[config.mk]
export PLATFORM = ihp-sg13g2
export DESIGN_NAME = mem_stage_access_unit
export DESIGN_NICKNAME = d
export VERILOG_FILES = /design/src/rtl/mem_stage_access_unit.sv
export SDC_FILE = /design/constraint.sdc
export NUM_CORES = 1
export LEC_CHECK = 0
export BUFFER_PORTS_ARGS = -buffer_cell sg13g2_buf_2
export CAP_MARGIN = 5
export CORE_MARGIN = 25
export CORE_UTILIZATION = 30
export CTS_CLUSTER_SIZE = 8
export DETAILED_ROUTE_END_ITERATION = 7
export GPL_TIMING_DRIVEN = 0
export SKIP_LAST_GASP = 1
export SLEW_MARGIN = 20
export SYNTH_ARGS = -nofsm -noshare
export SYNTH_HDL_FRONTEND = slang
export SYNTH_SLANG_ARGS = --single-unit
[constraint.sdc]
create_clock -name clk -period 1.48 [get_ports clk]
set_clock_uncertainty 0.15 [all_clocks]
set_input_delay 0.148 -clock clk [delete_from_list [all_inputs] [get_ports clk]]
set_output_delay 0.148 -clock clk [all_outputs]
set_load 0.02 [all_outputs]
[src/rtl/mem_stage_access_unit.sv]
// MEM stage of the pipeline: resolves the branch, runs the data-memory
// req/ack access with a timeout, raises the upstream stall and owns the
// MEM/WB pipeline register.
module mem_stage_access_unit #(
    parameter int ACK_TIMEOUT = 255,
    parameter int CNT_W       = 16
) (
    input  logic        clk,
    input  logic        rst_n,
    input  logic [31:0] exe_mem_result,
    input  logic [31:0] exe_mem_store_data,
    input  logic [31:0] exe_mem_branch_address,
    input  logic [4:0]  exe_mem_dst_reg,
    input  logic        exe_mem_zero,
    input  logic        branch_equal_in,
    input  logic        branch_not_equal_in,
    input  logic        mem_read_in,
    input  logic        mem_write_in,
    input  logic        mem_to_reg_in,
    input  logic        reg_write_in,
    output logic        dmem_req,
    output logic        dmem_we,
    output logic [31:0] dmem_addr,
    output logic [31:0] dmem_wdata,
    input  logic        dmem_ack,
    input  logic [31:0] dmem_rdata,
    output logic        mem_stall,
    output logic        pc_src,
    output logic [31:0] branch_target,
    output logic [31:0] mem_wb_read_data,
    output logic [31:0] mem_wb_result,
    output logic [4:0]  mem_wb_dst_reg,
    output logic        mem_wb_mem_to_reg,
    output logic        mem_wb_reg_write,
    output logic        mem_misaligned,
    output logic        mem_timeout_err
);

    typedef enum logic {
        IDLE   = 1'b0,
        ACCESS = 1'b1
    } state_t;

    // Last ACCESS cycle count before the access is abandoned.
    localparam logic [CNT_W-1:0] CNT_LAST = CNT_W'(ACK_TIMEOUT - 1);

    state_t           state;
    state_t           state_next;
    logic [CNT_W-1:0] cnt;

    logic memop;
    logic aligned;
    logic is_load;
    logic start_access;
    logic misaligned_op;
    logic pass_through;
    logic ack_done;
    logic timeout_hit;
    logic retire_access;

    assign memop         = mem_read_in | mem_write_in;
    assign aligned       = (exe_mem_result[1:0] == 2'b00);
    // A simultaneous read+write request is executed as a store.
    assign is_load       = mem_read_in & ~mem_write_in;
    assign start_access  = (state == IDLE) & memop & aligned;
    assign misaligned_op = (state == IDLE) & memop & ~aligned;
    assign pass_through  = (state == IDLE) & ~memop;
    assign ack_done      = (state == ACCESS) & dmem_ack;
    assign timeout_hit   = (state == ACCESS) & ~dmem_ack & (cnt == CNT_LAST);
    assign retire_access = ack_done | timeout_hit;

    // Stall is released in the completing cycle so upstream advances on the
    // same edge that writes MEM/WB.
    assign mem_stall = start_access
                     | ((state == ACCESS) & ~dmem_ack & (cnt != CNT_LAST));

    assign pc_src        = (branch_equal_in & exe_mem_zero)
                         | (branch_not_equal_in & ~exe_mem_zero);
    assign branch_target = exe_mem_branch_address;

    // State register.
    always_ff @(posedge clk or negedge rst_n) begin
        if (!rst_n) begin
            state <= IDLE;
        end else begin
            state <= state_next;
        end
    end

    // Next-state logic: enter ACCESS on an aligned memory op, leave on ack or timeout.
    always_comb begin
        state_next = state;
        if (state == IDLE) begin
            if (start_access) begin
                state_next = ACCESS;
            end
        end else begin
            if (retire_access) begin
                state_next = IDLE;
            end
        end
    end

    // Memory request registers and timeout counter; request fields stay frozen during ACCESS.
    always_ff @(posedge clk or negedge rst_n) begin
        if (!rst_n) begin
            dmem_req   <= 1'b0;
            dmem_we    <= 1'b0;
            dmem_addr  <= 32'd0;
            dmem_wdata <= 32'd0;
            cnt        <= '0;
        end else if (start_access) begin
            dmem_req   <= 1'b1;
            dmem_we    <= mem_write_in;
            dmem_addr  <= exe_mem_result;
            dmem_wdata <= exe_mem_store_data;
            cnt        <= '0;
        end else if (retire_access) begin
            dmem_req <= 1'b0;
        end else if (state == ACCESS) begin
            cnt <= cnt + CNT_W'(1);
        end
    end

    // MEM/WB register: pass-through, access completion, or bubble while the access is pending.
    always_ff @(posedge clk or negedge rst_n) begin
        if (!rst_n) begin
            mem_wb_read_data  <= 32'd0;
            mem_wb_result     <= 32'd0;
            mem_wb_dst_reg    <= 5'd0;
            mem_wb_mem_to_reg <= 1'b0;
            mem_wb_reg_write  <= 1'b0;
        end else if (pass_through || misaligned_op) begin
            // A misaligned op is retired without memory data and without writeback.
            mem_wb_read_data  <= 32'd0;
            mem_wb_result     <= exe_mem_result;
            mem_wb_dst_reg    <= exe_mem_dst_reg;
            mem_wb_mem_to_reg <= mem_to_reg_in;
            mem_wb_reg_write  <= reg_write_in & ~misaligned_op;
        end else if (retire_access) begin
            mem_wb_read_data  <= (ack_done && is_load) ? dmem_rdata : 32'd0;
            mem_wb_result     <= exe_mem_result;
            mem_wb_dst_reg    <= exe_mem_dst_reg;
            mem_wb_mem_to_reg <= mem_to_reg_in;
            mem_wb_reg_write  <= reg_write_in & ack_done;
        end else begin
            mem_wb_mem_to_reg <= 1'b0;
            mem_wb_reg_write  <= 1'b0;
        end
    end

    // Error flags: one-cycle misalignment pulse and sticky timeout.
    always_ff @(posedge clk or negedge rst_n) begin
        if (!rst_n) begin
            mem_misaligned  <= 1'b0;
            mem_timeout_err <= 1'b0;
        end else begin
            mem_misaligned <= misaligned_op;
            if (timeout_hit) begin
                mem_timeout_err <= 1'b1;
            end
        end
    end

endmodule

==> impl_metrics.toml, run 1 <==
[pwr]
vdd_ir_drop_max_uv = 7134
power.switching_mw = 2.628
power.density_nw_per_um2 = 716.8
pwr-share-seq_pct = 49.6
pwr-share-comb_pct = 15.7
swShare_pct = 19.69
p_clk_share_pct = 34.8
leakage_nw = 1410
power.internal_mw = 10.72

[critical_path]
r2r_cells = 11
crit-reg2reg-capture = "mem_wb_result[30]"
critical_path_class = "flop to primary output"
end_kind = "primary output"
reg2reg_slack_ps = -200
crit_path_max_fanout = 4
timing.rr.start = "cnt[4]"
crit_path_start_kind = "flop"
cp.required_ps = 1180
crit_arrival_ps = 1380

[yosys]
synthFlopType = "dfrbpq_1"
syn_area_sq_um = 11720
seq_area_frac_synth_pct = 65.20
synth.avg_cell_area_sq_um = 25.15
synth_cell_types = 31
synth-warning-count = 1
synthTopCellsByArea = "dfrbpq_1 65%, mux2_1 15%, a21o_1 3.8%, buf_1 3.0%, and2_1 2.6%"
synthCells = 466
synth-seq-cells = 156
synth_top_area_cell = "dfrbpq_1"
syn-num-nets = 609
synth_top_area_share_pct = 65.20

[drt]
antenna_left = 0
wl_metal2_mm = 18.21
dr.pass1.iters = 4
wl_per_cell_microns = 35.80
drc = 0
route.metal4.wl_microns = 193
drtIter0Drc = 203
vias = 5285
wl_metal3_mm = 16.98
highest_layer = "Metal4"
wl_mm = 35.37
viasPerCell = 5.349

[worst_hold_path]
min_path_type = "input port to async pin"

[placement]
dp_hpwl_mm = 26.12
dp_slack_ps = -459.1
place.gp.congestion = 0.6222
port_buffers = 283

[floorplanning]
die_y_microns = 247.7
rows = 51
tap_cells = 0
start_util_pct = 30.89
fp.dieArea_sq_um = 61340
fp.dieW_microns = 247.7
ios = 316
core_sq_um = 37940

[clock_network]
cts_tree = "built"
h-tree-depth = 5
clock-sinks = 156
clock_latency_ps = 370
cts_root_buf = "buf_8"
clk_pin_slew_worst_paths_ps = 30
clk_path_buf_depth = 3
cts_buffers = 49

[sta]
setup_violations = 66
rsz0062_at_grt = "true"
setup_ws_ps = -200.9
slew_violations = 0
hold_viol = 0
post-route-period-util_pct = 113.6
worst_pin_slew_ps = 243.9
finalCriticalPeriod_ps = 1681
timing.hold.ws_ps = 30.56
drv_fanout = 1
maxSlewHeadroom_pct = 90.27
fmaxAchievable_ghz = 0.5949

[global_routing]
grt_max_degree = 17
grt_first_pass_wirelength_mm = 50.03
grt_pass1_vias = 6043
grt_overflow = 0
antenna_found_initial = 0
grt_usage_pct = 7.428

[run_status]
outcome = "complete, but fails checks"
violations = "max-fanout violations, negative setup slack"

[layout]
area_delta_synth_final_pct = 58.87
layout_common_cells = "292 x buf_2, 144 x dfrbpq_1, 108 x dlygate4sd3_1, 99 x mux2_1, 96 x buf_1"
fin_nets = 1129
diodes = 0
drive_gt1_share_pct = 39.78
nFillCells = 2012
post-route-util_pct = 49.08
final_common_cell = "buf_2"

[job]
maxCapViolCount = 0
==> critical path: stages (launching register included) <==
cell and delay, ps:
dfrbpq_2 200, nand4_1 150, nor4_2 150, buf_2 120
a21oi_2 70, or2_2 170, buf_16 90, buf_16 70
==> through the flow <==
step | instance area (sq um) | TNS, ps | std cells | power [mW]
after detailed placement | 14620 | -40460 | 794 | 8.392
after CTS | 18560 | -12520 | 995 | 13.43
after global placement | 14290 | -167160 | 749 | 8.366
final | 18620 | -8477 | 988 | 13.35
after global routing | 18620 | -15870 | 988 | 13.80
after floorplan | 11720 | 0 | 466 | 7.519
==> area by class of cell <==
cell class / count / area, sq um / share of cell area [%]
Clock inverter: 4 / 21.77 / 0.1169
Clock buffer: 49 / 1504 / 8.078
Sequential cell: 156 / 7664 / 41.16
Buffer: 54 / 647.7 / 3.479
Inverter: 5 / 27.22 / 0.1462
Multi-Input combinational cell: 246 / 3407 / 18.30
Timing Repair Buffer: 474 / 5349 / 28.72
==> cell usage after synthesis, drive strengths merged, types with 7 or more instances <==
library cell	instances
a21o	35
and2	33
buf	59
dfrbpq	156
mux2	100
nand4	7
nor2	21
xnor2	7
xor2	8
==> power groups by stage <==
stage               combinational [mW]  clock [mW]  sequential, mW
floorplan                        0.610           0            6.91
global placement                  1.73           0            6.64
detailed placement                1.78           0            6.62
CTS                               2.12        4.72            6.59
global route                      2.23        4.91            6.66
finish                            2.09        4.64            6.62
==> kinds of logic after synthesis <==
kind of cell	share of synthesized area, %
mux	15.50
xor+xnor	1.858
simple gates	7.415
flops	65.20
compound gates	4.071
buf+inv	5.960
==> metal layers <==
layer / vias to the layer above / global-route usage, %
Metal1: 2741 / -
Metal4: 0 / 0
Metal5: - / 0
Metal2: 2495 / 17.24
Metal3: 49 / 12.88
==> repair_timing <==
item,CTS,global route
hold buffers,109,0
hold endpoints to repair,138,0
pin swaps,7,11
setup buffers,42,16
gates resized for setup,57,32
setup endpoints to repair,138,132
==> worst max path at each step <==
stage,start,end,slack (ps)
final,cnt[4],mem_stall,-200
after global routing,cnt[4],dmem_req,-370
after CTS,cnt[7],mem_stall,-270
after detailed placement,cnt[4],mem_wb_result[28],-460
after global placement,rst_n,dmem_wdata[11],-1010
after floorplan,cnt[4],mem_wb_dst_reg[0],5
(Power assumes the default switching activity.)
==> inputs of run 2 (changes only) <==
Settings changed: CORE_UTILIZATION 30 to 44, CTS_CLUSTER_DIAMETER set to 100, PLACE_DENSITY set to 0.79, SKIP_LAST_GASP 1 to not set.
==> run 2 against run 1 <==
  * Clock power hardly changed
  * The run still ends with max-fanout violations, negative setup slack unresolved
  * Total power is 0.29% higher
  * Sequential power hardly changed
  * Routed wire length is 5.4% higher
==> impl_metrics.toml, run 2 (same netlist as run 1, synthesis figures left out) <==
[run_status]
outcome = "complete, but fails checks"
violations = "max-fanout violations, negative setup slack"

[critical_path]
cp.required_ps = 1580
critPathMaxStageDelay_ps = 200
r2r_cells = 11
crit_end = "mem_wb_result[9]"
crit_path_max_fanout = 8
cp_top_family = "buffers and inverters"
critPathSlowestCell = "nor4_2"
timing.rr.start = "cnt[4]"
crit-reg2reg-capture = "mem_wb_result[9]"
crit_buf_inv = 6
end_kind = "flop"
path_cells = "nand4_1 > nor4_2 > buf_2 > a21oi_2 > or2_2 > buf_1 > buf_8 > buf_16 > buf_16 > buf_8 > mux2_1"
critical_path_class = "flop to flop"
crit_path_start_kind = "flop"
reg2reg_slack_ps = -290
cp-startpoint = "cnt[4]"
crit_arrival_ps = 1870
worst-path-stages = 11

[drt]
vias = 5684
drtIter0Drc = 375
antenna_left = 0
viasPerCell = 5.753
drc = 0
wl_per_cell_microns = 37.74
wl_mm = 37.29
dr.pass1.iters = 7

[placement]
place.gp.congestion = 0.6599
dp_hpwl_mm = 25.73
port_buffers = 283

[layout]
nFillCells = 973
drive_gt1_share_pct = 39.68
fin_nets = 1129
diodes = 0
final_common_cell = "buf_2"
layout_common_cells = "292 x buf_2, 145 x dfrbpq_1, 110 x dlygate4sd3_1, 99 x mux2_1, 98 x buf_1"
post-route-util_pct = 72.07
area_delta_synth_final_pct = 58.84

[sta]
finalCriticalPeriod_ps = 1770
worst_pin_slew_ps = 252.1
slew_violations = 0
setup_violations = 74
fmaxAchievable_ghz = 0.5651
hold_viol = 0
drv_fanout = 1
timing.hold.ws_ps = 117.2
rsz0062_at_grt = "true"
maxSlewHeadroom_pct = 89.95
setup_ws_ps = -289.7
post-route-period-util_pct = 119.6

[global_routing]
grt_pass1_vias = 6096
grt_usage_pct = 10.81
grt_first_pass_wirelength_mm = 53.45
antenna_found_initial = 0
grt_max_degree = 17
grt_overflow = 0

[floorplanning]
ios = 316
tap_cells = 0
fp.dieArea_sq_um = 45460
core_sq_um = 25830
start_util_pct = 45.37
rows = 42
die_y_microns = 213.2
fp.dieW_microns = 213.2

[job]
maxCapViolCount = 0

[clock_network]
clk_pin_slew_worst_paths_ps = 30
cts_root_buf = "buf_8"
clock-sinks = 156
clk_path_buf_depth = 3
cts_buffers = 49
clock_latency_ps = 370
cts_tree = "built"
h-tree-depth = 5

[pwr]
finalPower_mw = 13.39
leakage_nw = 670.5
vdd_ir_drop_max_uv = 14630
power.density_nw_per_um2 = 719.1

[worst_hold_path]
min_from = "mem_read_in"
holdPathStages = 5
min_path_type = "input port to flop"
==> run 2: cell types whose count changed in the layout (fill, tap and decap cells not counted), sizes merged <==
| cell | previous run | this run |
|---|---|---|
| buf | 468 | 467 |
| dlygate4sd3 | 108 | 110 |
| dlygate4sd2 | 1 | 0 |
==> run 2: metal layers <==
| metal | up-vias | global-route usage [%] | routed length (microns) |
|---|---|---|---|
| Metal5 | - | 0 | 0 |
| Metal4 | 0 | 0.3393 | 1465 |
| Metal3 | 198 | 15.07 | 14660 |
| Metal2 | 2744 | 29.46 | 21170 |
| Metal1 | 2742 | - | - |
==> run 2: layout make-up <==
class	count	area [sq um]	share of cell area, %
clock inverters	4	21.77	0.1169
plain buffers	53	627.8	3.372
clock buffers	49	1504	8.079
multi-input cells	246	3422	18.38
repair buffers	475	5352	28.75
inverters	5	27.22	0.1462
flip-flops and latches	156	7662	41.16
==> run 2: power breakdown <==
part / switching, mW / internal, mW
logic: 1.02 / 1.11
registers: 0.229 / 6.41
clock network: 1.40 / 3.21
==> run 2: repair_timing <==
item | CTS | global route
pin swaps | 12 | 12
resized for setup | 57 | 31
hold buffers | 110 | 0
setup endpoints to repair | 132 | 137
gates cloned | 0 | 0
endpoints found under the hold margin | 137 | 0
setup buffers | 47 | 27
==> run 2: worst min path at each step <==
stage / slack [ps] / end
finish: 120 / mem_wb_read_data[1]
global route: 100 / mem_wb_read_data[1]
CTS: 80 / mem_wb_read_data[1]
detailed placement: 120 / dmem_addr[0]
global placement: 120 / dmem_addr[1]
floorplan: 80 / mem_wb_mem_to_reg
==> run 2: through the flow <==
step	instance area (sq um)	std cells	TNS, ps	worst slack, ps
after CTS	18590	996	-12010	-235.5
after global routing	18620	988	-22520	-376.5
after global placement	14290	749	-137570	-866.3
after detailed placement	14640	797	-34170	-418.6
after floorplan	11720	466	0	5.244
final	18620	988	-17170	-289.7
==> run 2: tightest hold or removal path: stages <==
cell and delay, ps:
buf_2 70, and4_1 90, buf_1 120, and2_1 100, a21o_1 70
==> inputs of run 3 (changes only) <==
Settings changed: PLACE_DENSITY 0.79 to 0.86, RECOVER_POWER set to 100.
==> run 3 against run 2 <==
  * The flow still finishes with violations (max-fanout violations, negative setup slack)
  * Clock-buffer cell count unchanged
  * Cell count down 0.71%
  * Total power down 0.68%
  * Critical path type unchanged
  * Critical endpoint is now mem_wb_result[17]
  * Largest cell class unchanged
  * Largest power group unchanged
  * Highest routed layer is now Metal5
==> impl_metrics.toml, run 3 (same netlist as run 1, synthesis figures left out) <==
[clock_network]
cts_buffers = 49
clock_latency_ps = 370
clk_path_buf_depth = 3
clock-sinks = 156
cts_root_buf = "buf_8"
cts_tree = "built"
h-tree-depth = 5
clk_pin_slew_worst_paths_ps = 30

[sta]
setup_ws_ps = -196.0
worst_pin_slew_ps = 256.5
maxSlewHeadroom_pct = 89.77
tns_ps = -9713
fmaxAchievable_ghz = 0.5967
post-route-period-util_pct = 113.2
drv_fanout = 1
timing.hold.ws_ps = 119.8
slew_violations = 0
hold_viol = 0
finalCriticalPeriod_ps = 1676
rsz0062_at_grt = "true"
setup_violations = 99

[critical_path]
cp.required_ps = 1570
critPathSlowestCell = "dfrbpq_2"
crit_arrival_ps = 1770
crit_path_start_kind = "flop"
cp_top_family = "buffers and inverters"
path_cells = "nand4_1 > nor4_2 > buf_1 > a21oi_2 > or2_2 > buf_1 > buf_8 > buf_16 > buf_16 > buf_16 > mux2_1"
crit_buf_inv = 6
crit_path_frequent_cell = "buf_16"
end_kind = "flop"
critical_path_class = "flop to flop"
r2r_cells = 11
critPathMaxStageDelay_ps = 200
worst-path-stages = 11
crit_path_max_fanout = 8

[floorplanning]
start_util_pct = 45.37
rows = 42
ios = 316
fp.dieArea_sq_um = 45460
fp.dieW_microns = 213.2
die_y_microns = 213.2
core_sq_um = 25830
tap_cells = 0

[layout]
layout_common_cells = "265 x buf_1, 146 x dfrbpq_1, 118 x buf_2, 111 x dlygate4sd3_1, 99 x mux2_1"
area_delta_synth_final_pct = 56.97
nFillCells = 1074
final_common_cell = "buf_1"
fin_nets = 1121
drive_gt1_share_pct = 21.73

[global_routing]
grt_first_pass_wirelength_mm = 53.08
grt_usage_pct = 10.78
grt_max_degree = 17
grt_overflow = 0
antenna_found_initial = 0
grt_pass1_vias = 5946

[drt]
wl_mm = 37.42
drc = 0
vias = 5587
viasPerCell = 5.695
wl_per_cell_microns = 38.15
antenna_left = 0
drtIter0Drc = 300
dr.pass1.iters = 4

[pwr]
power.density_nw_per_um2 = 722.7
vdd_ir_drop_max_uv = 9319
leakage_nw = 662.7

[worst_hold_path]
holdPathStages = 5
min_path_type = "input port to flop"

[placement]
dp_slack_ps = -401.4
port_buffers = 283
place.gp.congestion = 0.6506
dp_hpwl_mm = 24.92

[run_status]
violations = "max-fanout violations, negative setup slack"
outcome = "complete, but fails checks"

[job]
maxCapViolCount = 0
[run 3: path summary, 6_finish.rpt]
check / from / to / slack, ps
max in group asynchronous: rst_n / mem_wb_result[25] / 80
hold reg to reg: dmem_addr[1] / dmem_addr[1] / 120
min in group asynchronous: rst_n / dmem_addr[31] / 140
setup reg to reg: cnt[4] / mem_wb_result[17] / -200
setup / recovery: cnt[4] / mem_wb_result[17] / -200
hold / removal: mem_read_in / mem_wb_read_data[1] / 120
[run 3: timing repair]
item | CTS | global route
gates resized for setup | 66 | 23
setup buffers | 28 | 8
hold buffers | 111 | 0
pin swaps | 14 | 7
setup endpoints to repair | 136 | 128
endpoints found under the hold margin | 137 | 0
[run 3: cell type report]
cell class	count	area, sq um	area share (%)
plain buffers	54	664.1	3.609
clock buffers	49	1504	8.176
multi-input cells	246	3411	18.54
repair buffers	466	5104	27.74
flip-flops and latches	156	7660	41.64
clock inverters	4	21.77	0.1183
diodes	1	5.443	0.02959
inverters	5	27.22	0.1479
[run 3: layer usage]
layer / GRT usage, % / wire (microns)
Metal2: 28.01 / 20830
Metal3: 16.31 / 15770
Metal4: 0.07755 / 814
Metal5: 0 / 12
[run 3: stage by stage]
stage | area [sq um] | instances | total power, mW | utilization, %
floorplan | 11720 | 466 | 7.519 | -
global placement | 14290 | 749 | 8.326 | 55.31
detailed placement | 14620 | 795 | 8.375 | 56.60
CTS | 18720 | 983 | 13.35 | 72.46
global route | 18390 | 980 | 13.67 | 71.20
finish | 18400 | 981 | 13.30 | 71.22
[run 3: worst min-delay path: cells and delay by family]
| family | cells | cell delay [ps] |
|---|---|---|
| AOI/OAI and AO/OA | 1 | 80 |
| buffers and inverters | 2 | 180 |
| and+or+nand+nor | 2 | 190 |
[run 3: power breakdown]
part	internal, mW	switching [mW]
clock	3.21	1.44
sequential	6.41	0.221
combinational	1.01	1.01
total	10.6	2.67
